### config.mk
export PLATFORM = asap7
export DESIGN_NAME = dmem_access_unit
export DESIGN_NICKNAME = d
export VERILOG_FILES = /design/src/rtl/dmem_access_unit_pkg.sv /design/src/rtl/load_extend.sv /design/src/rtl/dmem_access_unit.sv
export SDC_FILE = /design/constraint.sdc
export NUM_CORES = 1
export LEC_CHECK = 0
export BUFFER_PORTS_ARGS = -buffer_cell BUFx2_ASAP7_75t_R
export CAP_MARGIN = 20
export CELL_PAD_IN_SITES_DETAIL_PLACEMENT = 1
export CELL_PAD_IN_SITES_GLOBAL_PLACEMENT = 1
export CORE_MARGIN = 2
export CORE_UTILIZATION = 41
export CORNER = TC
export DETAILED_ROUTE_END_ITERATION = 10
export PLACE_DENSITY_LB_ADDON = 0.08
export SYNTH_ARGS = -nofsm -noshare
export SYNTH_HDL_FRONTEND = slang
export SYNTH_SLANG_ARGS = --single-unit
### constraint.sdc
# times in ps, capacitances in fF
create_clock -name Clk -period 551 [get_ports Clk]
set_clock_uncertainty 20 [all_clocks]
set_input_delay 0 -clock Clk [delete_from_list [all_inputs] [get_ports Clk]]
set_output_delay 0 -clock Clk [all_outputs]
set_load 0.5 [all_outputs]
### src/rtl/dmem_access_unit_pkg.sv
// Shared definitions for the MEM-stage data memory access unit:
// funct3 access encodings, FSM state encoding and access-legality helpers.
package dmem_access_unit_pkg;

   localparam logic [2:0] F3_B  = 3'b000;
   localparam logic [2:0] F3_H  = 3'b001;
   localparam logic [2:0] F3_W  = 3'b010;
   localparam logic [2:0] F3_BU = 3'b100;
   localparam logic [2:0] F3_HU = 3'b101;

   typedef enum logic [1:0] {
      S_IDLE = 2'd0,
      S_WAIT = 2'd1,
      S_DONE = 2'd2
   } state_t;

   // Loads accept the unsigned variants as well; stores only B/H/W.
   function automatic logic f3_legal(input logic is_read, input logic [2:0] f3);
      logic ok;
      ok = (f3 == F3_B) || (f3 == F3_H) || (f3 == F3_W);
      if (is_read) ok = ok || (f3 == F3_BU) || (f3 == F3_HU);
      return ok;
   endfunction

   // f3[1:0] carries the access size for every legal encoding.
   function automatic logic misaligned(input logic [2:0] f3, input logic [1:0] off);
      logic mis;
      case (f3[1:0])
         2'b01:   mis = off[0];
         2'b10:   mis = (off != 2'b00);
         default: mis = 1'b0;
      endcase
      return mis;
   endfunction

endpackage

### src/rtl/load_extend.sv
// Extracts the addressed byte/halfword from a memory word and sign- or
// zero-extends it according to the load funct3.
// Ports: mem_rdata (word read), offset (byte offset in word),
//        funct3 (load kind), result (32-bit extended value).
module load_extend
   import dmem_access_unit_pkg::*;
(
   input  logic [31:0] mem_rdata,
   input  logic [1:0]  offset,
   input  logic [2:0]  funct3,
   output logic [31:0] result
);

   logic [7:0]  byte_v;
   logic [15:0] half_v;

   always_comb begin
      byte_v = mem_rdata[{offset, 3'b000} +: 8];
      // Halfword offsets are 0 or 2, so only offset[1] selects the lane.
      half_v = mem_rdata[{offset[1], 4'b0000} +: 16];
      case (funct3)
         F3_B:    result = {{24{byte_v[7]}}, byte_v};
         F3_H:    result = {{16{half_v[15]}}, half_v};
         F3_BU:   result = {24'd0, byte_v};
         F3_HU:   result = {16'd0, half_v};
         default: result = mem_rdata;
      endcase
   end

endmodule

### src/rtl/dmem_access_unit.sv
// MEM-stage load/store unit: converts EX/MEM load/store controls into a
// req/ack transaction on a word-organised data memory, stalls the pipeline
// until completion and returns extended load data to write-back.
// Ports: Clk/Rst (async active-high), ValidIn/ReadIn/WriteIn/Funct3In/
//        AddrIn/StoreDataIn from EX/MEM; StallOut, DataOut, DataValidOut,
//        ErrOut to the pipeline; MemReq/MemWe/MemAddr/MemBE/MemWData/
//        MemRData/MemAck towards the data memory.
module dmem_access_unit
   import dmem_access_unit_pkg::*;
#(
   parameter int unsigned TIMEOUT = 16,
   parameter int unsigned CNT_W   = 5
) (
   input  logic        Clk,
   input  logic        Rst,
   input  logic        ValidIn,
   input  logic        ReadIn,
   input  logic        WriteIn,
   input  logic [2:0]  Funct3In,
   input  logic [31:0] AddrIn,
   input  logic [31:0] StoreDataIn,
   output logic        StallOut,
   output logic [31:0] DataOut,
   output logic        DataValidOut,
   output logic        ErrOut,
   output logic        MemReq,
   output logic        MemWe,
   output logic [29:0] MemAddr,
   output logic [3:0]  MemBE,
   output logic [31:0] MemWData,
   input  logic [31:0] MemRData,
   input  logic        MemAck
);

   state_t           state, next_state;
   logic [CNT_W-1:0] cnt;
   logic [2:0]       f3_q;
   logic [1:0]       off_q;
   logic             acc, is_read, bad, timeout;
   logic             launch, fail;
   logic [3:0]       be_c;
   logic [31:0]      wdata_c;
   logic [31:0]      ext_data;

   // Request decode; a simultaneous read and write is treated as a read.
   always_comb begin
      acc     = ValidIn & (ReadIn | WriteIn);
      is_read = ReadIn;
      bad     = ~f3_legal(is_read, Funct3In) | misaligned(Funct3In, AddrIn[1:0]);
      timeout = (cnt == CNT_W'(TIMEOUT - 1));
   end

   // Store lane placement; reads enable all four lanes.
   always_comb begin
      be_c    = 4'b1111;
      wdata_c = StoreDataIn;
      if (!is_read) begin
         case (Funct3In[1:0])
            2'b00: begin
               be_c    = 4'b0001 << AddrIn[1:0];
               wdata_c = {4{StoreDataIn[7:0]}};
            end
            2'b01: begin
               be_c    = 4'b0011 << AddrIn[1:0];
               wdata_c = {2{StoreDataIn[15:0]}};
            end
            default: ;
         endcase
      end
   end

   // FSM state register.
   always_ff @(posedge Clk or posedge Rst) begin
      if (Rst) state <= S_IDLE;
      else     state <= next_state;
   end

   // FSM next state and stall; StallOut is combinational so the first
   // cycle of a legal access already freezes the pipeline.
   always_comb begin
      next_state = state;
      StallOut   = 1'b0;
      launch     = 1'b0;
      fail       = 1'b0;
      case (state)
         S_IDLE: begin
            if (acc) begin
               if (bad) begin
                  next_state = S_DONE;
                  fail       = 1'b1;
               end else begin
                  next_state = S_WAIT;
                  launch     = 1'b1;
                  StallOut   = 1'b1;
               end
            end
         end
         S_WAIT: begin
            StallOut = 1'b1;
            if (MemAck) begin
               next_state = S_DONE;
            end else if (timeout) begin
               next_state = S_DONE;
               fail       = 1'b1;
            end
         end
         S_DONE:  next_state = S_IDLE;
         default: next_state = S_IDLE;
      endcase
      // Held instruction inputs must not stall the pipeline while in reset.
      if (Rst) StallOut = 1'b0;
   end

   load_extend u_load_extend (
      .mem_rdata (MemRData),
      .offset    (off_q),
      .funct3    (f3_q),
      .result    (ext_data)
   );

   // Registered memory interface, completion pulses, counter and load data.
   always_ff @(posedge Clk or posedge Rst) begin
      if (Rst) begin
         MemReq       <= 1'b0;
         MemWe        <= 1'b0;
         MemAddr      <= '0;
         MemBE        <= '0;
         MemWData     <= '0;
         DataValidOut <= 1'b0;
         ErrOut       <= 1'b0;
         DataOut      <= '0;
         cnt          <= '0;
         f3_q         <= '0;
         off_q        <= '0;
      end else begin
         MemReq       <= (next_state == S_WAIT);
         DataValidOut <= (next_state == S_DONE) & ~fail;
         ErrOut       <= fail;
         cnt          <= (state == S_WAIT) ? cnt + CNT_W'(1) : '0;
         if (launch) begin
            MemWe    <= ~is_read;
            MemAddr  <= AddrIn[31:2];
            MemBE    <= be_c;
            MemWData <= wdata_c;
            f3_q     <= Funct3In;
            off_q    <= AddrIn[1:0];
         end
         if (fail)
            DataOut <= '0;
         else if ((state == S_WAIT) && MemAck && !MemWe)
            DataOut <= ext_data;
      end
   end

endmodule

# After elaboration in Yosys (flattened, before gate mapping)

Index checks and enable logic that the tools add are counted.

Register bits: 114
Input port bits: 105
Word-level logic and storage cells: 75

$add $sub $neg: 1
Eq/ne operators: 13
Shift-type cells: 4
Muxes and demuxes: 25
Bitwise operators: 7
Reductions and logical operators: 13

Operators by type and width:

| cell                | count |
|---|---|
| $pmux 32 s4         | 1 |
| $mux 32             | 3 |
| $pmux 32 s2         | 1 |
| $shiftx 32x6->16    | 1 |
| $shiftx 32x6->8     | 1 |
| $eq 3x3->1 const B  | 4 |
| $mux 1              | 9 |
| $mux 2              | 4 |
| $pmux 4 s2          | 1 |
| $eq 2x1->1 const B  | 3 |
| $eq 3x1->1 const B  | 2 |
| $logic_not 3->1     | 2 |
| $pmux 1 s2          | 3 |
| $add 5x1->5 const B | 1 |
| $eq 5x4->1 const B  | 1 |
| $mux 5              | 1 |
| $eq 2x2->1 const B  | 2 |
| $logic_not 2->1     | 2 |
| $logic_or 1x1->1    | 4 |
| $mux 4              | 1 |
| $pmux 2 s2          | 1 |
| $reduce_bool 2->1   | 2 |
| $shl 1x2->4 const A | 1 |
| $shl 2x2->4 const A | 1 |
| other kinds (6)     | 11 |

# Depth between registers and ports, before layout

Gate-level depths: netlist of run 1.

Word-level depth: 13
Gate-level depth with buffers: 7
Depth with buffers taken out: 5

# By module

Synthesis of run 1 repeated with hierarchy kept, for this count alone.

Cell total of the unflattened synthesis: 671
Area total of the unflattened synthesis: 90.760 µm²

By module, submodules not included:

| module           | instances | cells an instance | area each (µm²) | seq. area each (µm²) |
|---|---|---|---|---|
| dmem_access_unit | 1         | 569               | 80.307          | 42.836 |
| load_extend      | 1         | 102               | 10.454          | 0.000 |

# Least setup slack after synthesis of run 1

No wires, ideal clock.

Path type: input -> output
Start point: input Rst
End point: output StallOut
Data arrival time: 414.8 ps
Required time: 531.0 ps
Slack: 116.2 ps
Stages: 2
Buffers on the path: 0
Cells stage by stage: INVx1 -> OA21x2

Cells in the longest elaborated chain, start to end: 1

Ends and longest elaborated chain:

| what               | RTL line                | source |
|---|---|---|
| start: declaration | dmem_access_unit.sv:15  | `input logic Rst,` |
| $mux 1             | dmem_access_unit.sv:111 | `if (Rst) StallOut = 1'b0;` |
| end: declaration   | dmem_access_unit.sv:22  | `output logic StallOut,` |

No other way between the ends.

# Worst setup path in the final report of run 1

Start point: register state[0]
End point: register MemAddr[25]

Cells in the longest elaborated chain, start to end: 2

Ends and longest elaborated chain:

| what                     | RTL line                | source |
|---|---|---|
| start: declaration       | dmem_access_unit.sv:35  | `state_t state, next_state;` |
| start signal: assignment | dmem_access_unit.sv:75  | `else state <= next_state;` |
| $logic_not 2->1          | dmem_access_unit.sv:85  | `case (state)` |
| $mux 1                   | dmem_access_unit.sv:85  |  |
| end signal: assignment   | dmem_access_unit.sv:142 | `MemAddr <= AddrIn[31:2];` |
| end: declaration         | dmem_access_unit.sv:28  | `output logic [29:0] MemAddr,` |

No other way between the ends.
A chain may end at the register's enable or synchronous reset.

==> metrics.cfg, run 1 <==
[floorplanning]
dieArea_um2 = 332.8
rows = 52
fp.coreArea_um2 = 198.6
fp.dieW_um = 18.24
pin_count = 208
die_y_um = 18.24
initial_utilization_pct = 41.88

[placed_design]
post-dp-hpwl_um = 1899
place_congestion = 0.5698
numPortBuffers = 207
place_inst = 985

[power]
pwr-share-comb_pct = 39.9
p_int_mw = 0.7209
power_switching_mw = 0.3447
seqPwrFrac_pct = 31.7
power_density_nw_per_um2 = 7532
swShare_pct = 32.34
vdd_ir_drop_max_mv = 2.331
finalPower_mw = 1.066
power_leakage_nw = 115.6
power.share.clock_pct = 28.4

[global_route]
grt_start_max_net_pins = 61
gr-usage-m2_pct = 21.68
gr-total-overflow = 0
grt.total_usage_pct = 11.13
busiest_layer = M3
grtUsagem3_pct = 23.08
grt_pass1_vias = 7855
use_m4_pct = 5.052
grt_pass1_wl_um = 4700

[outcome]
status = finished, violations left
violations = hold timing

[clocking]
cts_max_path_buffers = 2
postCtsSetupBuffers = 0
cts_max_level = 4
cts_root_buf = BUFx4
clk_pin_slew_ps = 15
ctsHoldBuffers = 207
cts_made_buffers = 17
clock_latency_ps = 90
cts_tree = built
cts.sinks = 113
cts-resized-gates = 0

[route]
wl_m4_um = 523
antenna_left = 0
m2Wirelength_um = 1198
drc_errors = 0
drt_wl_total_um = 4149
first_iter_violations = 200
drt-pass1-iter-count = 4
dr_wl_m3_um = 2213
wl_per_cell_um = 2.865
num_vias = 9729
viasPerCell = 6.719

[worst_setup_path]
crit_type = reg2reg
cp_max_fo = 44
critPathRequiredTime_ps = 596
start_kind = register
r2r_cells = 8
reg2reg_setup_slack_ps = 121
crit_path_end_kind = register
arrival_ps = 475

[timing]
min_period_ps = 430.5
maxClockFrequency_mhz = 2323
fin_setup_tns_ps = 0
finalHoldViolCount = 4
grt_setup_unrepaired = no
hold_slack_ps = -4.699
finalMaxSlewViolations = 0
worst_pin_slew_ps = 266.2
slew_headroom_pct = 16.82
finalSetupViolations = 0
period_share_pct = 78.12

[synth]
syn_inst = 588
seq_area_frac_synth_pct = 51.49
yosys_register_bits = 113
synth_area_um2 = 83.19
yosysWarnings = 1
synth_area_per_cell_um2 = 0.1415
synthDistinctLibCells = 25

[final_layout]
diodes = 0
nFillCells = 1773
area_growth_pct = 70.07
nNetsFinal = 1436
drive_above_1_share_pct = 63.17
layout.cells.non_filler = 1448

[hold_path]
hold_depth = 5
hold_class = in2reg

[flow_run]
cap_violations = 0

[worst paths after layout]
check                          endpoint          from
max                         MemAddr[25]      state[0]
min                            state[0]     AddrIn[0]
max reg2reg                 MemAddr[25]      state[0]
min reg2reg                MemWData[30]  MemWData[30]
max in group asynchronous   MemWData[6]           Rst
min in group asynchronous    MemAddr[7]           Rst
[placed cells by master (no fill, tap or decap), types with 4 or more instances in the layout]
cell and instances:
BUFx2 639, DFFASRHQNx1 113, TIEHIx1 113, INVx1 113, AO21x1 62, OA21x2 56
OR2x2 50, AND2x2 45, AO221x1 33, NAND2x1 23, BUFx10 21, AND3x1 14
OA211x2 11, AO222x2 7, AOI21x1 6, INVx3 5, NOR2x1 4, OAI21x1 4
OR3x1 4, BUFx8 4
[synthesized netlist by cell type]
cell type / n / area, µm²
NAND2x1: 23 / 2.012
TIEHIx1: 1 / 0.04374
AO221x1: 33 / 4.811
INVx1: 114 / 4.986
AO21x1: 63 / 5.511
AND4x1: 2 / 0.2041
AOI22x1: 1 / 0.1458
BUFx2: 29 / 2.114
DFFASRHQNx1: 113 / 42.84
AND2x2: 45 / 3.937
BUFx3: 2 / 0.1750
XOR2x2: 1 / 0.1604
OA211x2: 11 / 1.283
OR4x1: 2 / 0.2041
OAI22x1: 1 / 0.1458
OAI21x1: 4 / 0.4666
AO222x2: 7 / 1.225
XNOR2x2: 1 / 0.1604
AND3x1: 14 / 1.225
OR3x1: 4 / 0.3499
INVx2: 1 / 0.05832
NOR2x1: 4 / 0.3499
OA21x2: 56 / 5.715
AOI21x1: 6 / 0.6998
OR2x2: 50 / 4.374
[metrics by stage]
step / area, µm² / hold WS [ps] / setup WS, ps / utilization (%)
CTS: 125.2 / -64.69 / 151.2 / 63.01
detailed placement: 104.6 / 10.10 / 180.1 / 52.68
global placement: 104.4 / 8.751 / 191.0 / 52.58
finish: 141.5 / -4.699 / 120.6 / 71.23
floorplan: 88.09 / -17.66 / 116.2 / -
global route: 141.5 / -2.374 / 120.9 / 71.23
[cells by family (layout without fill, tap and decap cells)]
family          count (synthesis)  count (layout)  share of synthesized area [%]
compound gates                182             182                          24.04
buf+inv                       146             790                          8.815
simple gates                  144             144                          15.21
flops                         113             113                          51.49
xor+xnor                        2               2                         0.3856
other cells                     1             113                        0.05258
[critical path: stages, from the launching register on]
cell and delay [ps]:
DFFASRHQNx1 70, OA211x2 50, NAND2x1 17, AO21x2 79
BUFx6f 55, OR2x2 34, BUFx2 18, OA21x2 21
BUFx2 19
[power groups by stage]
| stage | clock, mW | sequential (mW) | combinational (mW) |
|---|---|---|---|
| after floorplan | 0 | 0.329 | 0.195 |
| after global routing | 0.308 | 0.340 | 0.443 |
| after detailed placement | 0 | 0.335 | 0.303 |
| after CTS | 0.295 | 0.330 | 0.357 |
| after global placement | 0 | 0.333 | 0.297 |
| final | 0.302 | 0.338 | 0.426 |
[metal layers]
layer,part of all wire (%),vias up
M6,0,0
M2,29,5248
M3,53,984
M1,-,3309
M5,5.1,2
M4,13,186
M7,0,-
[cell type report]
| type | instances | area (µm²) | area share, % |
|---|---|---|---|
| tap | 104 | 3.033 | 2.143 |
| tie | 113 | 4.943 | 3.493 |
| clock buffer | 26 | 4.957 | 3.504 |
| multi-input combinational | 328 | 32.99 | 23.32 |
| clock inverter | 6 | 0.4666 | 0.3298 |
| inverter | 115 | 5.074 | 3.586 |
| timing repair buffer | 643 | 47.18 | 33.35 |
| sequential | 113 | 42.84 | 30.28 |
[sequential cells by signal, indices dropped and copies added (netlist names)]
signal and cells:
ErrOut 1, MemWe 1, off_q 2, cnt 5, f3_q 3, DataValidOut 1, MemWData 32, DataOut 32
MemAddr 30, MemBE 4, state 2
Power figures use the tool's default switching activity.
==> run 2, diff against run 1 <==
==> constraint.sdc (replaced) <==
# times in ps, capacitances in fF
create_clock -name Clk -period 420 [get_ports Clk]
set_clock_uncertainty 20 [all_clocks]
set_input_delay 0 -clock Clk [delete_from_list [all_inputs] [get_ports Clk]]
set_output_delay 0 -clock Clk [all_outputs]
set_load 0.5 [all_outputs]
==> run 2 against run 1 <==
The run now ends clean. Die area stayed put. First-iteration DRC count increased by 7.5%. Final area grew 0.39%. Hold slack better by 6.8 ps. Non-clock buffer count increased by 14. Largest power group unchanged.
==> metrics.cfg, run 2 (synthesized netlist as in run 1, its figures left out) <==
[timing]
finalSetupViolations = 0
min_period_ps = 400.5
fin_setup_tns_ps = 0
finalHoldViolCount = 0
grt_setup_unrepaired = no
finalMaxSlewViolations = 0
worst_pin_slew_ps = 259.7
timing.final.ws_setup_ps = 19.47
maxClockFrequency_mhz = 2497
period_share_pct = 95.36
hold_slack_ps = 2.112
slew_headroom_pct = 18.83

[final_layout]
fin_area_um2 = 142.0
final_cell_mix = 649 x BUFx2, 113 x DFFASRHQNx1, 113 x TIEHIx1, 113 x INVx1, 62 x AO21x1
multi_input_area_um2 = 32.99
area_growth_pct = 70.73
top_regs = DataOut x32, MemWData x32, MemAddr x30
regArea_um2 = 42.84
nFillCells = 1773
final_common_cell = BUFx2
nNetsFinal = 1450
drive_above_1_share_pct = 63.55
diodes = 0

[clocking]
clk_pin_slew_ps = 16
cts_max_level = 4
postCtsSetupBuffers = 0
cts_root_buf = BUFx4
cts_tree = built
clock_latency_ps = 84
cts_max_path_buffers = 2
cts_made_buffers = 17
cts.sinks = 113

[flow_run]
cap_violations = 0

[floorplanning]
rows = 52
initial_utilization_pct = 41.88
pin_count = 208
fp.coreArea_um2 = 198.6
dieArea_um2 = 332.8
die_y_um = 18.24
fp.dieW_um = 18.24

[power]
power_leakage_nw = 116.2
finalPower_mw = 1.375
power_density_nw_per_um2 = 9679
vdd_ir_drop_max_mv = 3.596

[placed_design]
post-dp-hpwl_um = 1903
numPortBuffers = 207
dp_slack_ps = 81.74
postPlaceCellArea_um2 = 104.9
place_congestion = 0.5557

[hold_path]
hold_class = in2async

[outcome]
status = finished clean

[worst_setup_path]
crit_type = reg2reg
crit_path_end_kind = register
critPathRequiredTime_ps = 476
start_kind = register
worstPathCellList = OR4x1 > OR2x2 > OAI21x1 > AOI21x1 > BUFx6f > AO222x2 > BUFx2 > BUFx2
crit_path_max_incr_delay_ps = 80
cp_max_fo = 16
crit_top_cell = BUFx2
critPathSlowestCell = DFFASRHQNx1
arrival_ps = 457

[route]
antenna_left = 0
drt-pass1-iter-count = 4
drt_wl_total_um = 4212
viasPerCell = 6.713
num_vias = 9815
first_iter_violations = 215
wl_per_cell_um = 2.881
drc_errors = 0

[global_route]
grt_start_max_net_pins = 53
gr-total-overflow = 0
grt_pass1_wl_um = 4557
grt.total_usage_pct = 10.71
grt_pass1_vias = 7779

## run 2: changes by cell type in the layout (fill, tap and decap cells not counted), sizes merged
cell  delta
BUF      +8
INV      +6
## run 2: report_power, final
| group | switching (mW) | internal, mW | leakage, nW |
|---|---|---|---|
| sequential | 0.0463 | 0.393 | 19.2 |
| clock | 0.161 | 0.204 | 6.94 |
| combinational | 0.260 | 0.310 | 90.1 |
| total | 0.467 | 0.908 | 116 |
## run 2: through the flow
stage | util, % | cells
global placement | 52.74 | 987
finish | 71.51 | 1462
floorplan | - | 700
global route | 71.51 | 1462
CTS | 62.88 | 1227
detailed placement | 52.81 | 988
## run 2: worst max-delay path, delay by kind of cell (launching register included)
kind | cells | cell delay, ps
flops | 1 | 80
buf+inv | 3 | 82
compound gates | 3 | 112
simple gates | 2 | 92
## run 2: metal layers
| metal | global-route usage (%) | routed length (µm) | part of all wire, % | vias to the layer above |
|---|---|---|---|---|
| M1 | - | - | - | 3337 |
| M2 | 21.63 | 1209 | 29 | 5264 |
| M3 | 21.78 | 2268 | 54 | 1042 |
| M4 | 5.052 | 538 | 13 | 172 |
| M5 | 3.929 | 195 | 4.6 | 0 |
| M6 | 0 | 0 | 0 | 0 |
| M7 | 0 | 0 | 0 | - |
## run 2: layout make-up
class	count	area share, %
Clock buffer	20	2.761
Tap cell	104	2.135
Inverter	115	3.572
Clock inverter	12	0.6980
Sequential cell	113	30.16
Tie cell	113	3.480
Timing Repair Buffer	657	33.97
Multi-Input combinational cell	328	23.23
## run 2: path summary, 6_finish.rpt
check	slack (ps)	end	cells past startpoint	start
worst max register to register	19	DataOut[1]	8	cnt[0]
min in group Clk	3	MemAddr[26]	7	AddrIn[28]
max in group asynchronous	262	MemWData[19]	7	Rst
worst min register to register	52	MemWData[11]	2	MemWData[11]
worst max-delay path	19	DataOut[1]	8	cnt[0]
worst min-delay path	2	MemAddr[24]	7	Rst
## run 2: timing repair
item | 4_1_cts | 5_1_grt
gates resized for setup | 0 | 0
endpoints found under the hold margin | 160 | 88
hold buffers | 207 | 235
==> run 3, diff against run 2 <==
--- a/config.mk
+++ b/config.mk
@@ -13,6 +13,7 @@
 export CORE_UTILIZATION = 41
 export CORNER = TC
 export DETAILED_ROUTE_END_ITERATION = 10
+export MAX_ROUTING_LAYER = M5
 export PLACE_DENSITY_LB_ADDON = 0.08
 export SYNTH_ARGS = -nofsm -noshare
 export SYNTH_HDL_FRONTEND = slang
==> run 3 against run 2 <==
First-iteration DRC count grew 48%. Critical path depth stayed put. Clock power increased by 5.5%. Register-to-register slack about the same. Global-route usage increased by 3.2 points. Sequential share of layout area up 0.059 points. Critical endpoint is now DataOut[3].
==> metrics.cfg, run 3 (synthesized netlist as in run 1, its figures left out) <==
[worst_setup_path]
start_kind = register
r2r_cells = 8
reg2reg_setup_slack_ps = 20
crit_type = reg2reg
r2r_end = DataOut[3]
r2r-start = cnt[0]
cp_max_fo = 18
crit_path_end_kind = register
critPathRequiredTime_ps = 476
arrival_ps = 456

[route]
viasPerCell = 6.755
wl_per_cell_um = 2.847
drt-pass1-iter-count = 4
drc_errors = 0
first_iter_violations = 319
drt_wl_total_um = 4139
num_vias = 9822
antenna_left = 0

[power]
vdd_ir_drop_max_mv = 4.000
power_leakage_nw = 116.0
power_density_nw_per_um2 = 9793

[flow_run]
cap_violations = 0

[global_route]
grt.total_usage_pct = 13.95
gr-total-overflow = 0
grt_pass1_vias = 7823
grt_start_max_net_pins = 74
grt_pass1_wl_um = 4571

[hold_path]
hold_depth = 5
min_from = Funct3In[0]
hold_class = in2reg
worstHoldEndpoint = f3_q[0]

[final_layout]
nNetsFinal = 1443
area_growth_pct = 70.40
final_common_cell = BUFx2
drive_above_1_share_pct = 63.33
final_cell_mix = 645 x BUFx2, 113 x DFFASRHQNx1, 113 x TIEHIx1, 113 x INVx1, 62 x AO21x1
top_regs = DataOut x32, MemWData x32, MemAddr x30
diodes = 0
nFillCells = 1795

[timing]
finalHoldViolCount = 0
grt_setup_unrepaired = no
finalSetupViolations = 0
worst_pin_slew_ps = 251.5
fin_setup_tns_ps = 0
min_period_ps = 400.2
hold_slack_ps = 3.577
slew_headroom_pct = 21.40
maxClockFrequency_mhz = 2498
finalMaxSlewViolations = 0
period_share_pct = 95.30

[floorplanning]
rows = 52
initial_utilization_pct = 41.88
fp.dieW_um = 18.24
die_y_um = 18.24
pin_count = 208
dieArea_um2 = 332.8
fp.coreArea_um2 = 198.6

[clocking]
cts_max_path_buffers = 2
cts_tree = built
cts_root_buf = BUFx4
clk_pin_slew_ps = 16
cts.sinks = 113
cts-resized-gates = 0
cts_max_level = 4
clock_latency_ps = 86
postCtsSetupBuffers = 0
cts_made_buffers = 17

[placed_design]
numPortBuffers = 207
post-dp-hpwl_um = 1884
place_congestion = 0.6253

[outcome]
status = finished clean

-- run 3: changes by cell type in the layout (fill, tap and decap cells not counted), sizes merged --
| cell | delta |
|---|---|
| INV | -6 |
| BUF | -2 |
-- run 3: where the power goes --
group / total, mW / switching (mW) / leakage [nW] / internal, mW
combinational: 0.564 / 0.255 / 89.3 / 0.309
clock: 0.385 / 0.149 / 7.55 / 0.236
sequential: 0.439 / 0.0455 / 19.2 / 0.393
-- run 3: critical path, cell delays in order, from the launching register on --
cell         delay, ps
DFFASRHQNx1         80
OR4x1               59
OR2x2               37
OAI21x1             18
AOI21x1             42
BUFx6f              40
AO222x2             48
BUFx2               20
BUFx2               18
-- run 3: area by class of cell --
type                            instances  area, µm²  area share, %
Clock inverter                          6     0.4811         0.3394
Timing Repair Buffer                  650      47.66          33.62
Tap cell                              104      3.033          2.139
Sequential cell                       113      42.84          30.22
Tie cell                              113      4.943          3.487
Multi-Input combinational cell        328      32.99          23.27
Inverter                              115      5.074          3.579
Clock buffer                           25      4.739          3.343
-- run 3: timing repair --
item                                    4_1_cts  5_1_grt
hold endpoints to repair                    160       85
endpoints found under the setup margin        0        0
hold buffers                                207      229
-- run 3: metrics by stage --
stage | std cells | total power [mW] | worst slack, ps | instance area [µm²] | util, %
final | 1454 | 1.388 | 19.75 | 141.8 | 71.37
after global routing | 1454 | 1.421 | 15.17 | 141.8 | 71.37
after CTS | 1225 | 1.278 | 57.43 | 125.1 | 62.96
after detailed placement | 987 | 0.8377 | 84.16 | 104.8 | 52.74
after global placement | 986 | 0.8299 | 86.52 | 104.6 | 52.66
after floorplan | 700 | 0.6859 | 132.5 | 88.11 | -
-- run 3: worst max-delay path by stage --
stage	end	from	slack, ps	depth (start not counted)
after global routing	DataOut[2]	cnt[0]	15	8
after floorplan	DataOut[0]	cnt[0]	132	6
final	DataOut[3]	cnt[0]	20	8
after detailed placement	DataOut[29]	state[1]	84	4
after global placement	DataOut[3]	cnt[0]	87	5
after CTS	MemAddr[20]	state[0]	57	8
-- run 3: per-layer routing --
metal  vias to the layer above  GRT usage (%)  routed length (µm)
M1                        3322              -                   -
M2                        5370          22.06                1279
M3                         959          21.97                2257
M4                         171          4.430                 444
M5                           0          3.870                 157
M6                           0              -                   0
M7                           -              -                   0
